This design was run with a modified .lib file in place of the original IHP SG13G2 PDK's. Gate delays, capacitances and power were changed (see the excerpt below), so these are not the results of the original IHP SG13G2. The PDK's .lef, .gds and wire RC files are unchanged.

==> config.mk <==
export PLATFORM = ihp-sg13g2
export DESIGN_NAME = bk_mp_subtractor_flat
export DESIGN_NICKNAME = d
export VERILOG_FILES = /design/src/rtl/bk_mp_subtractor_if.sv /design/src/rtl/bk_mp_subtractor.sv /design/src/flat_wrapper.sv
export SDC_FILE = /design/constraint.sdc
export NUM_CORES = 1
export LEC_CHECK = 0
export BUFFER_PORTS_ARGS = -buffer_cell sg13g2_buf_2
export CAP_MARGIN = 20
export CORE_ASPECT_RATIO = 1.1
export CORE_UTILIZATION = 60
export DETAILED_ROUTE_END_ITERATION = 8
export LIB_FILES = /design/modified/sg13g2_stdcell_typ_1p20V_25C.lib
export PLACE_DENSITY = 0.86
export SETUP_SLACK_MARGIN = 0.2
export SLEW_MARGIN = 10
export SYNTH_ARGS = -nofsm -noshare
export SYNTH_HDL_FRONTEND = slang
export SYNTH_SLANG_ARGS = --single-unit
==> constraint.sdc <==
create_clock -name CLK -period 3.3 [get_ports CLK]
set_clock_uncertainty 0.2 [all_clocks]
set_input_delay 0.495 -clock CLK [delete_from_list [all_inputs] [get_ports CLK]]
set_output_delay 0.495 -clock CLK [all_outputs]
set_load 0.02 [all_outputs]
==> src/rtl/bk_mp_subtractor_if.sv <==
// Limb-stream bus for the multi-precision subtractor: operand limbs in, difference limbs and flags out.
interface bk_mp_subtractor_if #(
  parameter int WIDTH = 16,
  parameter int IDX_W = 4
) ();
  logic             in_valid;
  logic             in_ready;
  logic             in_first;
  logic             in_last;
  logic [WIDTH-1:0] a;
  logic [WIDTH-1:0] b;
  logic             out_valid;
  logic             out_ready;
  logic [WIDTH-1:0] out_diff;
  logic             out_last;
  logic [IDX_W-1:0] out_idx;
  logic             out_borrow;
  logic             out_zero;
  logic             out_err;

  modport master (
    output in_valid, in_first, in_last, a, b, out_ready,
    input  in_ready, out_valid, out_diff, out_last, out_idx, out_borrow, out_zero, out_err
  );

  modport slave (
    input  in_valid, in_first, in_last, a, b, out_ready,
    output in_ready, out_valid, out_diff, out_last, out_idx, out_borrow, out_zero, out_err
  );
endinterface

==> src/rtl/bk_mp_subtractor.sv <==
// Multi-precision subtractor/comparator: LS-limb-first stream, 16-bit Brent-Kung limb subtract,
// borrow chained between beats, running A<B and A==B flags.
module bk_mp_subtractor #(
  parameter int WIDTH = 16,  // prefix tree is built for 16 bits only
  parameter int IDX_W = 4
) (
  input logic              CLK,
  input logic              RST_N,
  bk_mp_subtractor_if.slave bus
);
  localparam int STAGES = 2;
  localparam logic [IDX_W-1:0] IDX_MAX = '1;

  typedef enum logic {IDLE, CHAIN} state_t;

  state_t           state, state_nxt;
  logic [STAGES:1]  vld_pipe;
  logic             en, xfer, start, bin;
  logic [WIDTH-1:0] s1_a, s1_b;
  logic             s1_first, s1_last;
  logic             borrow_reg, zero_reg;
  logic [IDX_W-1:0] idx;

  logic [WIDTH-1:0] g, p, gp, pp, diff;
  logic             borrow, zero_nxt, err_nxt;
  logic [IDX_W-1:0] idx_nxt;

  assign en           = !bus.out_valid || bus.out_ready;
  assign bus.in_ready = en;
  assign bus.out_valid = vld_pipe[STAGES];
  assign xfer         = en && vld_pipe[1];
  assign start        = (state == IDLE) || s1_first;
  assign bin          = start ? 1'b0 : borrow_reg;

  // a + ~b + ~bin through a Brent-Kung prefix; carry-in folded into bit 0's generate
  always_comb begin
    g  = s1_a & ~s1_b;
    p  = s1_a ^ ~s1_b;
    gp = g;
    pp = p;
    gp[0] = g[0] | (p[0] & ~bin);
    for (int lvl = 0; lvl < 4; lvl++) begin
      for (int i = (2 << lvl) - 1; i < WIDTH; i += (2 << lvl)) begin
        gp[i] = gp[i] | (pp[i] & gp[i - (1 << lvl)]);
        pp[i] = pp[i] & pp[i - (1 << lvl)];
      end
    end
    for (int lvl = 2; lvl >= 0; lvl--) begin
      for (int i = (3 << lvl) - 1; i < WIDTH; i += (2 << lvl)) begin
        gp[i] = gp[i] | (pp[i] & gp[i - (1 << lvl)]);
        pp[i] = pp[i] & pp[i - (1 << lvl)];
      end
    end
    diff   = p ^ {gp[WIDTH-2:0], ~bin};
    borrow = ~gp[WIDTH-1];
  end

  always_comb begin
    zero_nxt = (start || zero_reg) && (diff == '0);
    idx_nxt  = start ? '0 : ((idx == IDX_MAX) ? IDX_MAX : idx + 1'b1);
    // a first limb mid-chain abandons the old chain; a saturated index flags every extra limb
    err_nxt  = ((state == CHAIN) && s1_first) || (!start && (idx == IDX_MAX));
  end

  always_comb begin
    state_nxt = state;
    if (xfer) state_nxt = s1_last ? IDLE : CHAIN;
  end

  always_ff @(posedge CLK or negedge RST_N) begin
    if (!RST_N) state <= IDLE;
    else        state <= state_nxt;
  end

  always_ff @(posedge CLK or negedge RST_N) begin
    if (!RST_N) begin
      vld_pipe       <= '0;
      s1_a           <= '0;
      s1_b           <= '0;
      s1_first       <= 1'b0;
      s1_last        <= 1'b0;
      borrow_reg     <= 1'b0;
      zero_reg       <= 1'b1;
      idx            <= '0;
      bus.out_diff   <= '0;
      bus.out_last   <= 1'b0;
      bus.out_idx    <= '0;
      bus.out_borrow <= 1'b0;
      bus.out_zero   <= 1'b0;
      bus.out_err    <= 1'b0;
    end else if (en) begin
      vld_pipe <= {vld_pipe[STAGES-1:1], bus.in_valid};
      s1_a     <= bus.a;
      s1_b     <= bus.b;
      s1_first <= bus.in_first;
      s1_last  <= bus.in_last;
      if (vld_pipe[1]) begin
        bus.out_diff   <= diff;
        bus.out_last   <= s1_last;
        bus.out_idx    <= idx_nxt;
        bus.out_borrow <= borrow;
        bus.out_zero   <= zero_nxt;
        bus.out_err    <= err_nxt;
        borrow_reg     <= s1_last ? 1'b0 : borrow;
        zero_reg       <= s1_last ? 1'b1 : zero_nxt;
        idx            <= idx_nxt;
      end
    end
  end
endmodule

==> src/flat_wrapper.sv <==
// flat-port wrapper written by rule: the top's interface ports become plain ports
module bk_mp_subtractor_flat 
#(
  parameter int WIDTH = 16,                                          
  parameter int IDX_W = 4
)
  (CLK, RST_N, bus_in_valid, bus_in_first, bus_in_last, bus_a, bus_b, bus_out_ready, bus_in_ready, bus_out_valid, bus_out_diff, bus_out_last, bus_out_idx, bus_out_borrow, bus_out_zero, bus_out_err);
  bk_mp_subtractor_if #(.WIDTH(WIDTH), .IDX_W(IDX_W)) bus_i ();
  input logic CLK;
  input logic RST_N;
  input wire logic [$bits(bus_i.in_valid)-1:0] bus_in_valid;
  input wire logic [$bits(bus_i.in_first)-1:0] bus_in_first;
  input wire logic [$bits(bus_i.in_last)-1:0] bus_in_last;
  input wire logic [$bits(bus_i.a)-1:0] bus_a;
  input wire logic [$bits(bus_i.b)-1:0] bus_b;
  input wire logic [$bits(bus_i.out_ready)-1:0] bus_out_ready;
  output wire logic [$bits(bus_i.in_ready)-1:0] bus_in_ready;
  output wire logic [$bits(bus_i.out_valid)-1:0] bus_out_valid;
  output wire logic [$bits(bus_i.out_diff)-1:0] bus_out_diff;
  output wire logic [$bits(bus_i.out_last)-1:0] bus_out_last;
  output wire logic [$bits(bus_i.out_idx)-1:0] bus_out_idx;
  output wire logic [$bits(bus_i.out_borrow)-1:0] bus_out_borrow;
  output wire logic [$bits(bus_i.out_zero)-1:0] bus_out_zero;
  output wire logic [$bits(bus_i.out_err)-1:0] bus_out_err;
  assign bus_i.in_valid = bus_in_valid;
  assign bus_i.in_first = bus_in_first;
  assign bus_i.in_last = bus_in_last;
  assign bus_i.a = bus_a;
  assign bus_i.b = bus_b;
  assign bus_i.out_ready = bus_out_ready;
  assign bus_in_ready = bus_i.in_ready;
  assign bus_out_valid = bus_i.out_valid;
  assign bus_out_diff = bus_i.out_diff;
  assign bus_out_last = bus_i.out_last;
  assign bus_out_idx = bus_i.out_idx;
  assign bus_out_borrow = bus_i.out_borrow;
  assign bus_out_zero = bus_i.out_zero;
  assign bus_out_err = bus_i.out_err;
  bk_mp_subtractor #(.WIDTH(WIDTH), .IDX_W(IDX_W)) u_core (.CLK(CLK), .RST_N(RST_N), .bus(bus_i));
endmodule
==> ihp-sg13g2_excerpts/config.mk <==
# From ihp-sg13g2/config.mk (excerpt)
# A value set with ?= is a default, which the design's own settings replace.
export DONT_USE_CELLS += \
sg13g2_lgcp_1 \
sg13g2_sighold \
sg13g2_slgcp_1 \
sg13g2_dfrbp_2
export IO_PLACER_V ?= Metal2
export IO_PLACER_H ?= Metal3
export CORE_MARGIN ?= 17.5
export PLACE_DENSITY ?= 0.65
export MIN_ROUTING_LAYER    ?= Metal2
export MAX_ROUTING_LAYER    ?= Metal5
==> ihp-sg13g2_excerpts/tech.lef <==
# From ihp-sg13g2/lef/sg13g2_tech.lef (excerpt)
LAYER Metal1
  TYPE ROUTING ;
  DIRECTION HORIZONTAL ;
  PITCH 0.42 ;
  WIDTH 0.16 ;
END Metal1
LAYER Metal2
  TYPE ROUTING ;
  DIRECTION VERTICAL ;
  PITCH 0.48 ;
  WIDTH 0.20 ;
END Metal2
LAYER Metal3
  TYPE ROUTING ;
  DIRECTION HORIZONTAL ;
  PITCH 0.42 ;
  WIDTH 0.20 ;
END Metal3
LAYER Metal4
  TYPE ROUTING ;
  DIRECTION VERTICAL ;
  PITCH 0.48 ;
  WIDTH 0.20 ;
END Metal4
LAYER Metal5
  TYPE ROUTING ;
  DIRECTION HORIZONTAL ;
  PITCH 0.42 ;
  WIDTH 0.20 ;
END Metal5
# From ihp-sg13g2/lef/sg13g2_stdcell.lef (excerpt)
SITE CoreSite
  CLASS CORE ;
  SIZE 0.48 BY 3.78 ;
END CoreSite
==> ihp-sg13g2_excerpts/setRC.tcl <==
# From ihp-sg13g2/setRC.tcl (excerpt)
# Resistance in kohm and capacitance in pF, per um of wire. Final timing uses extracted values instead.
set_layer_rc -layer Metal2 -resistance 2.53519E-03 -capacitance 1.69121E-04
set_layer_rc -layer Metal3 -resistance 1.54329E-03 -capacitance 1.82832E-04
set_layer_rc -layer Metal4 -resistance 6.31424E-04 -capacitance 1.66454E-04
set_layer_rc -layer Metal5 -resistance 6.84051E-04 -capacitance 8.57431E-05
set_wire_rc -signal -resistance 2.07259E-03 -capacitance 1.73072E-04
set_wire_rc -clock -resistance 2.48603E-03 -capacitance 1.44812E-04
==> ihp-sg13g2_excerpts/modified/cells.lib <==
/* modified .lib (not the original values) */
/* An excerpt, not the whole library; the values are the modified ones that the flow read. Cells:
   for some kinds of gate, the type with the most instances after synthesis. It also covers part of
   the worst setup path after synthesis. Delay tables are given for some arcs of that path, cut to
   the rows and columns near its slews and loads. Of an arc's conditions, only those that set its
   delay on the path are kept. Further tables are examples, with their first few index points only.
   Other cells, attributes and tables are omitted. */
/* /design/modified/sg13g2_stdcell_typ_1p20V_25C.lib (modified) */
library (sg13g2_stdcell_typ_1p20V_25C) {
  delay_model : table_lookup;
  capacitive_load_unit (1,pf);
  leakage_power_unit : "1pW";
  time_unit : "1ns";
  voltage_unit : "1V";
  nom_voltage : 1.2;
  power_lut_template (POWER_7x7ds1) {
    variable_1 : input_transition_time;
    variable_2 : total_output_net_capacitance;
  }
  lu_table_template (TIMING_DELAY_7x7ds1) {
    variable_1 : input_net_transition;
    variable_2 : total_output_net_capacitance;
  }
  power_lut_template (passive_POWER_7x1ds1) {
    variable_1 : input_transition_time;
  }
  cell (sg13g2_a21oi_1) {
    area : 9.072;
    cell_leakage_power : 75.5548;
    pin (Y) {
      direction : "output";
      function : "!((A1*A2)+B1)";
      max_capacitance : 0.3;
    }
    pin (A1) {
      direction : "input";
      capacitance : 0.00304406;
    }
    pin (A2) {
      direction : "input";
      capacitance : 0.00307998;
    }
    pin (B1) {
      direction : "input";
      capacitance : 0.00290707;
    }
  }
  cell (sg13g2_a221oi_1) {
    area : 14.5152;
    pin (Y) {
      direction : "output";
      function : "!((A1*A2)+(B1*B2)+C1)";
      max_capacitance : 0.3;
      timing () {
        related_pin : "B1";
        timing_sense : negative_unate;
        timing_type : combinational;
        when : "(A1 * !A2 * B2 * !C1)";
        cell_fall (TIMING_DELAY_7x7ds1) {
          index_1 ("0.0186, 0.0966");
          index_2 ("0.001, 0.0234");
          values ( \
            "0.036102, 0.111029", \
            "0.0610158, 0.144465" \
          );
        }
      }
    }
    pin (A1) {
      direction : "input";
      capacitance : 0.00299622;
    }
    pin (A2) {
      direction : "input";
      capacitance : 0.00303249;
    }
    pin (B1) {
      direction : "input";
      capacitance : 0.00295378;
    }
    pin (B2) {
      direction : "input";
      capacitance : 0.0030508;
    }
    pin (C1) {
      direction : "input";
      capacitance : 0.00288446;
    }
  }
  cell (sg13g2_and2_1) {
    area : 9.072;
    cell_leakage_power : 136.234;
    pin (X) {
      direction : "output";
      function : "(A*B)";
      max_capacitance : 0.3;
      timing () {
        related_pin : "A";
        timing_sense : positive_unate;
        timing_type : combinational;
        cell_rise (TIMING_DELAY_7x7ds1) {
          index_1 ("0.0186, 0.0966");
          index_2 ("0.001, 0.0234");
          values ( \
            "0.0437563, 0.0891541", \
            "0.0650016, 0.111042" \
          );
        }
      }
    }
    pin (A) {
      direction : "input";
      capacitance : 0.00376299;
    }
    pin (B) {
      direction : "input";
      capacitance : 0.00375346;
    }
  }
  cell (sg13g2_buf_1) {
    area : 7.2576;
    cell_leakage_power : 61.7775;
    pin (X) {
      direction : "output";
      function : "A";
      max_capacitance : 0.3;
    }
    pin (A) {
      direction : "input";
      capacitance : 0.00226339;
    }
  }
  cell (sg13g2_buf_4) {
    area : 14.5152;
    pin (X) {
      direction : "output";
      function : "A";
      max_capacitance : 1.2;
      timing () {
        related_pin : "A";
        timing_sense : positive_unate;
        timing_type : combinational;
        cell_rise (TIMING_DELAY_7x7ds1) {
          index_1 ("0.0186, 0.0966, 0.174");
          index_2 ("0.001, 0.0936");
          values ( \
            "0.0446435, 0.0922774", \
            "0.0709141, 0.119293", \
            "0.0895035, 0.13944" \
          );
        }
      }
    }
    pin (A) {
      direction : "input";
      capacitance : 0.00370215;
    }
  }
  cell (sg13g2_dfrbpq_1) {
    area : 48.9888;
    cell_leakage_power : 382.887;
    pin (Q) {
      direction : "output";
      function : "IQ";
      max_capacitance : 0.3;
      timing () {
        related_pin : "CLK";
        timing_sense : non_unate;
        timing_type : rising_edge;
        cell_rise (TIMING_DELAY_7x7ds1) {
          index_1 ("0.0186, 0.0966, 0.174");
          index_2 ("0.001, 0.0234, 0.039");
          values ( \
            "0.117234, 0.166167, 0.198654", \
            "0.145412, 0.194776, 0.227351", \
            "0.164664, 0.213938, 0.246503" \
          );
        }
      }
    }
    pin (CLK) {
      direction : "input";
      capacitance : 0.00329592;
      internal_power () {
        rise_power (passive_POWER_7x1ds1) {
          index_1 ("0.0186, 0.0966, 0.174");
          values ( \
            "0.0141399, 0.0136454, 0.0136792" \
          );
        }
      }
    }
    pin (D) {
      direction : "input";
      capacitance : 0.00168935;
    }
    pin (RESET_B) {
      direction : "input";
      capacitance : 0.00605313;
    }
    ff (IQ,IQN) {
      clear : "RESET_B'";
      clocked_on : "CLK";
      next_state : "D";
    }
  }
  cell (sg13g2_inv_1) {
    area : 5.4432;
    cell_leakage_power : 30.8716;
    pin (Y) {
      direction : "output";
      function : "!(A)";
      max_capacitance : 0.3;
      timing () {
        related_pin : "A";
        timing_sense : negative_unate;
        timing_type : combinational;
        cell_rise (TIMING_DELAY_7x7ds1) {
          index_1 ("0.0186, 0.0966, 0.174");
          index_2 ("0.001, 0.0234, 0.039");
          values ( \
            "0.0176856, 0.0730113, 0.110198", \
            "0.0342567, 0.109546, 0.148214", \
            "0.042535, 0.138486, 0.181664" \
          );
        }
      }
    }
    pin (A) {
      direction : "input";
      capacitance : 0.00298215;
    }
  }
  cell (sg13g2_mux2_1) {
    area : 18.144;
    cell_leakage_power : 157.657;
    pin (X) {
      direction : "output";
      function : "(!S*A0)+(S*A1)";
      max_capacitance : 0.3;
      timing () {
        related_pin : "S";
        timing_sense : negative_unate;
        timing_type : combinational;
        when : "(A0 * !A1)";
        cell_fall (TIMING_DELAY_7x7ds1) {
          index_1 ("0.174, 0.3294");
          index_2 ("0.001, 0.0234, 0.039");
          values ( \
            "0.154613, 0.207322, 0.236441", \
            "0.179026, 0.23181, 0.260849" \
          );
        }
      }
      internal_power () {
        related_pin : "S";
        rise_power (POWER_7x7ds1) {
          index_1 ("0.0186, 0.0966, 0.174");
          index_2 ("0.001, 0.0234, 0.039");
          values ( \
            "0.00762449, 0.00794419, 0.00796729", \
            "0.00754776, 0.00785125, 0.00790031", \
            "0.00752155, 0.00776557, 0.00781732" \
          );
        }
      }
    }
    pin (A0) {
      direction : "input";
      capacitance : 0.00367033;
    }
    pin (A1) {
      direction : "input";
      capacitance : 0.00380769;
    }
    pin (S) {
      direction : "input";
      capacitance : 0.00666641;
    }
  }
  cell (sg13g2_nand2_1) {
    area : 7.2576;
    cell_leakage_power : 69.0588;
    pin (Y) {
      direction : "output";
      function : "!(A*B)";
      max_capacitance : 0.3;
    }
    pin (A) {
      direction : "input";
      capacitance : 0.00334768;
    }
    pin (B) {
      direction : "input";
      capacitance : 0.00345462;
    }
  }
  cell (sg13g2_nand4_1) {
    area : 10.8864;
    pin (Y) {
      direction : "output";
      function : "!(A*B*C*D)";
      max_capacitance : 0.3;
      timing () {
        related_pin : "D";
        timing_sense : negative_unate;
        timing_type : combinational;
        cell_fall (TIMING_DELAY_7x7ds1) {
          index_1 ("0.0186, 0.0966, 0.174");
          index_2 ("0.001, 0.0234");
          values ( \
            "0.0481147, 0.151316", \
            "0.0631005, 0.168191", \
            "0.07337, 0.181793" \
          );
        }
      }
    }
    pin (A) {
      direction : "input";
      capacitance : 0.00333039;
    }
    pin (B) {
      direction : "input";
      capacitance : 0.00349199;
    }
    pin (C) {
      direction : "input";
      capacitance : 0.00351372;
    }
    pin (D) {
      direction : "input";
      capacitance : 0.00347923;
    }
  }
  cell (sg13g2_nor2_1) {
    area : 7.2576;
    cell_leakage_power : 58.8757;
    pin (Y) {
      direction : "output";
      function : "!(A+B)";
      max_capacitance : 0.3;
    }
    pin (A) {
      direction : "input";
      capacitance : 0.00367922;
    }
    pin (B) {
      direction : "input";
      capacitance : 0.00353206;
    }
  }
  cell (sg13g2_nor2b_2) {
    area : 12.7008;
    pin (Y) {
      direction : "output";
      function : "!(A+!B_N)";
      max_capacitance : 0.6;
      timing () {
        related_pin : "B_N";
        timing_sense : positive_unate;
        timing_type : combinational;
        cell_rise (TIMING_DELAY_7x7ds1) {
          index_1 ("0.0186, 0.0966, 0.174");
          index_2 ("0.001, 0.0468");
          values ( \
            "0.0424209, 0.11555", \
            "0.0629554, 0.136149", \
            "0.0765882, 0.15021" \
          );
        }
      }
    }
    pin (A) {
      direction : "input";
      capacitance : 0.0068627;
    }
    pin (B_N) {
      direction : "input";
      capacitance : 0.00324337;
    }
  }
  cell (sg13g2_o21ai_1) {
    area : 9.072;
    cell_leakage_power : 65.8528;
    pin (Y) {
      direction : "output";
      function : "!((A1+A2)*B1)";
      max_capacitance : 0.3;
      timing () {
        related_pin : "A1";
        timing_sense : negative_unate;
        timing_type : combinational;
        cell_fall (TIMING_DELAY_7x7ds1) {
          index_1 ("0.0186, 0.0966");
          index_2 ("0.001, 0.0234");
          values ( \
            "0.0468061, 0.142798", \
            "0.0739443, 0.178321" \
          );
        }
      }
      internal_power () {
        related_pin : "B1";
        rise_power (POWER_7x7ds1) {
          index_1 ("0.0186, 0.0966, 0.174");
          index_2 ("0.001, 0.0234, 0.039");
          values ( \
            "0.00246838, 0.00321691, 0.0032058", \
            "0.00224484, 0.0028729, 0.0029297", \
            "0.00246096, 0.00266206, 0.0028608" \
          );
        }
      }
    }
    pin (A1) {
      direction : "input";
      capacitance : 0.00498989;
    }
    pin (A2) {
      direction : "input";
      capacitance : 0.00494409;
    }
    pin (B1) {
      direction : "input";
      capacitance : 0.00475025;
    }
  }
  cell (sg13g2_or2_1) {
    area : 9.072;
    cell_leakage_power : 79.2775;
    pin (X) {
      direction : "output";
      function : "(A+B)";
      max_capacitance : 0.3;
      timing () {
        related_pin : "A";
        timing_sense : positive_unate;
        timing_type : combinational;
        cell_rise (TIMING_DELAY_7x7ds1) {
          index_1 ("0.0186, 0.0966, 0.174");
          index_2 ("0.001, 0.0234");
          values ( \
            "0.0467844, 0.101543", \
            "0.0776302, 0.132823", \
            "0.0975225, 0.153437" \
          );
        }
      }
    }
    pin (A) {
      direction : "input";
      capacitance : 0.003555;
    }
    pin (B) {
      direction : "input";
      capacitance : 0.00330785;
    }
  }
  cell (sg13g2_xnor2_1) {
    area : 14.5152;
    cell_leakage_power : 144.128;
    pin (Y) {
      direction : "output";
      function : "!(A^B)";
      max_capacitance : 0.3;
      timing () {
        related_pin : "A";
        timing_sense : non_unate;
        timing_type : combinational;
        cell_rise (TIMING_DELAY_7x7ds1) {
          index_1 ("0.0186, 0.0966");
          index_2 ("0.001, 0.0234, 0.039");
          values ( \
            "0.0369893, 0.126762, 0.187916", \
            "0.0557177, 0.148636, 0.210038" \
          );
        }
      }
    }
    pin (A) {
      direction : "input";
      capacitance : 0.00584666;
    }
    pin (B) {
      direction : "input";
      capacitance : 0.00529184;
    }
  }
}
# results with the modified .lib
# Use of the excerpt's cells after synthesis
# synth_cell_usage
cell_type,n,area_um2
dfrbpq_1,63,3086.3
o21ai_1,48,435.5
nand2_1,45,326.6
mux2_1,34,616.9
nor2_1,26,188.7
buf_1,14,101.6
inv_1,14,76.2
xnor2_1,13,188.7
a21oi_1,10,90.7
and2_1,7,63.5
a221oi_1,4,58.1
or2_1,2,18.1
buf_4,1,14.5
nor2b_2,1,12.7
nand4_1,1,10.9
types not in the excerpt (14),79,834.4
total,362,6123.3

# Slew, load and delay along the worst setup path after synthesis
# OpenSTA, ideal clock, no wires.
# synth_path_start
path_kind,reg-to-reg
launch_clk_at_ns,0.0000
# synth_arcs
cell_type,pins,edges,input_slew_ns,fanout,output_load_pF,arc_delay_ns
dfrbpq_1,CLK to Q,rise to rise,0.0000,4,0.0154,0.1420
nor2b_2,B_N to Y,rise to rise,0.0544,7,0.0262,0.0920
a221oi_1,B1 to Y,rise to fall,0.0684,1,0.0030,0.0591
a221oi_1,A2 to Y,fall to rise,0.0560,1,0.0039,0.1254
buf_4,A to X,rise to rise,0.0936,5,0.0251,0.0825
o21ai_1,A1 to Y,rise to fall,0.0281,5,0.0233,0.1467
o21ai_1,A2 to Y,fall to rise,0.1530,3,0.0162,0.2236
mux2_1,S to X,rise to fall,0.2064,1,0.0047,0.1683
o21ai_1,A2 to Y,fall to rise,0.0322,1,0.0036,0.0830
nand4_1,D to Y,rise to fall,0.0767,1,0.0070,0.0871
nor3_2,B to Y,fall to rise,0.0688,2,0.0060,0.0557
a21o_1,A2 to X,rise to rise,0.0430,1,0.0017,0.0768
# synth_capture
t_arrival_ns,1.3423
required_ns,3.0136
setup_slack_ns,1.6713

# results with the modified .lib
==> impl_metrics.yaml <==
status:
  outcome: "complete, but fails checks"
  violations: "max-fanout violations"
power_and_ir_drop:
  powerDensity_nw_per_um2: 400
  leakagePower_nw: 179
  p_total_mw: 2.86
  peakVddDrop_mv: 3.84
timing:
  drv_slew: 0
  worst-slew-pin-transition_ps: 412
  setup_viol: 0
  setup_tns_ps: 0
  finalHoldViolations: 0
  relSlewSlack_pct: 83.6
  max_freq_mhz: 468
  drv_fanout: 1
  whs_ps: 13.2
  min_period_ps: 2140
  rsz0062_at_grt: "false"
  finalCritPeriodShare_pct: 64.8
placed_design:
  dpl.cell_count: 431
  place_congestion: 0.491
  hpwl_um: 8320
  port_buffers: 63
die:
  n_tap_cell: 0
  die_h_um: 141
  row_count: 27
  die-area_um2: 18500
  start_util_pct: 62.5
  core_area_um2: 9800
  io_pins: 64
  die_w_um: 131
synth:
  synth-seq-cells: 63
  yosysTopAreaCellShare_pct: 50.4
  synthTopCellsByArea: "dfrbpq_1, mux2_1, o21ai_1"
  synth_cells: 362
  yosys.area.top_type: "dfrbpq_1"
  yosys_warnings: 1
  syn-num-nets: 400
  avgSynthCellArea_um2: 16.9
  ys_types: 29
  syn_area_um2: 6120
  synth_seq_area_share_pct: 50.4
critical_path:
  r2r_cells: 10
  critPathLaunch: "u_core.state$_DFFE_PN0P_"
  worstPathRequired_ps: 3210
  rr_startpoint: "u_core.state$_DFFE_PN0P_"
  worstSetupEndpoint: "u_core.bus.out_zero$_DFFE_PN0P_"
  timing.rr.end: "u_core.bus.out_zero$_DFFE_PN0P_"
  crit_fanout: 7
  path_class: "reg -> reg"
  critPathLaunchType: "register"
  end_kind: "register"
  critPathArrivalTime_ps: 2050
  reg2reg_slack_ps: 1160
cts:
  root_buffer: "buf_4"
  cts.repair.resized: 0
  hold_buffers: 0
  clkSlewWorstSetupHoldPaths_ps: 20
  cts.sinks: 63
  cts_buffer_depth: 2
  clock_latency_ps: 200
  cts_made_buffers: 17
  htreeDepth: 4
  cts_tree: "built"
  cts_setup_buffers: 0
hold_path:
  hold_class: "reg -> reg"
  hold_depth: 2
  min-delay-start: "u_core.bus.out_diff[5]$_DFFE_PN0P_"
route:
  drt_wl_total_um: 10400
  drt_first_iter_violations: 230
  drtPass1Iterations: 4
  wl_per_cell_um: 23.2
  vias: 2707
  routed_via_density: 6.03
  remaining_drc_errors: 0
  ant_nets: 0
cells_and_area:
  multi_input_area_um2: 2830
  fill_cells: 438
  insertedDiodeCount: 0
  instances_no_fill: 449
  reg_top3: "u_core.bus.out_diff (16), u_core.s1_a (16), u_core.s1_b (16)"
  drive_gt1_share_pct: 18.9
  regArea_um2: 3090
  fin_nets: 488
  syn_to_final_growth_pct: 16.5
global_route:
  grt_pass1_vias: 2767
  grt_util_all_layers_pct: 8.42
  grt_overflow: 0
  antenna_found_initial: 0
  grt_max_degree: 17
  grt_pass1_wl_um: 17100
flow_run:
  cap_violations: 0
[Yosys cell counts, drive strengths merged]
master and n:
dfrbpq 63, o21ai 48, nand2 45, mux2 34, nor2 26, nor2b 17, buf 16, nand2b 16
inv 15, xnor2 13, a21oi 10, xor2 10, nor3 9, a22oi 7, and2 7, nand3 6
a21o 5, nor4 5, a221oi 4, nand3b 2, or2 2, and4 1, nand4 1
[cell type report]
cell class	count	share of cell area, %
flip-flops and latches	63	43.2
multi-input cells	268	39.6
repair buffers	85	10.2
clock buffers	18	5.70
inverters	15	1.17
[worst min path at each step]
| stage | to |
|---|---|
| 5_1_grt | u_core.bus.out_diff[15]$_DFFE_PN0P_ |
| 6_report | u_core.bus.out_diff[5]$_DFFE_PN0P_ |
| 3_5_place_dp | u_core.bus.out_diff[12]$_DFFE_PN0P_ |
| 4_1_cts | u_core.bus.out_diff[5]$_DFFE_PN0P_ |
| 2_1_floorplan | u_core.zero_reg$_DFFE_PN1P_ |
| 3_3_place_gp | u_core.bus.out_diff[1]$_DFFE_PN0P_ |
[cells in the final DEF (no fill, tap or decap), types with 13 or more instances in the layout]
cell / Yosys / final
buf_2: 1 / 63
dfrbpq_1: 63 / 63
o21ai_1: 48 / 48
nand2_1: 45 / 45
mux2_1: 34 / 34
nor2_1: 26 / 26
buf_1: 14 / 22
nor2b_1: 16 / 16
buf_8: 0 / 16
nand2b_1: 15 / 15
inv_1: 14 / 14
xnor2_1: 13 / 13
[cells by family (layout without fill, tap and decap cells)]
group,Yosys count,count (layout),synth area share [%]
multiplexers,34,34,10.1
flip-flops,63,63,50.4
buffers and inverters,31,118,3.41
AND/OR/NAND/NOR,137,137,18.8
AO/OA/AOI/OAI,74,74,11.8
XOR/XNOR,23,23,5.45
[power by group]
group | total, mW | internal (mW) | switching (mW)
combinational | 0.628 | 0.271 | 0.357
clock | 0.527 | 0.312 | 0.215
sequential | 1.70 | 1.61 | 0.0898
[per-stage QoR]
stage                     utilization [%]  worst slack, ps  cell area (um2)
after floorplan                         -             1670             6120
after global placement               68.7             1360             6730
after detailed placement             68.7             1200             6730
after CTS                            72.8             1190             7140
after global routing                 72.8              986             7140
final                                72.8             1160             7140
[critical path: stages (launching register included)]
cell and delay (ps):
dfrbpq_1 160, nor2b_2 120, a221oi_1 80, a221oi_1 370, o21ai_1 310, o21ai_1 290, mux2_1 180, o21ai_1 90
nand4_1 110, nor3_2 60, a21o_1 80
[per-layer routing]
layer	share of wire (%)	wire [um]	GRT usage, %	vias up
Metal2	55	5770	23.1	1180
Metal5	0.21	22	0	-
Metal1	-	-	-	1458
Metal3	40	4210	11.8	67
Metal4	4.0	413	0.440	2
Note: power is estimated with default switching activity, not from simulation.
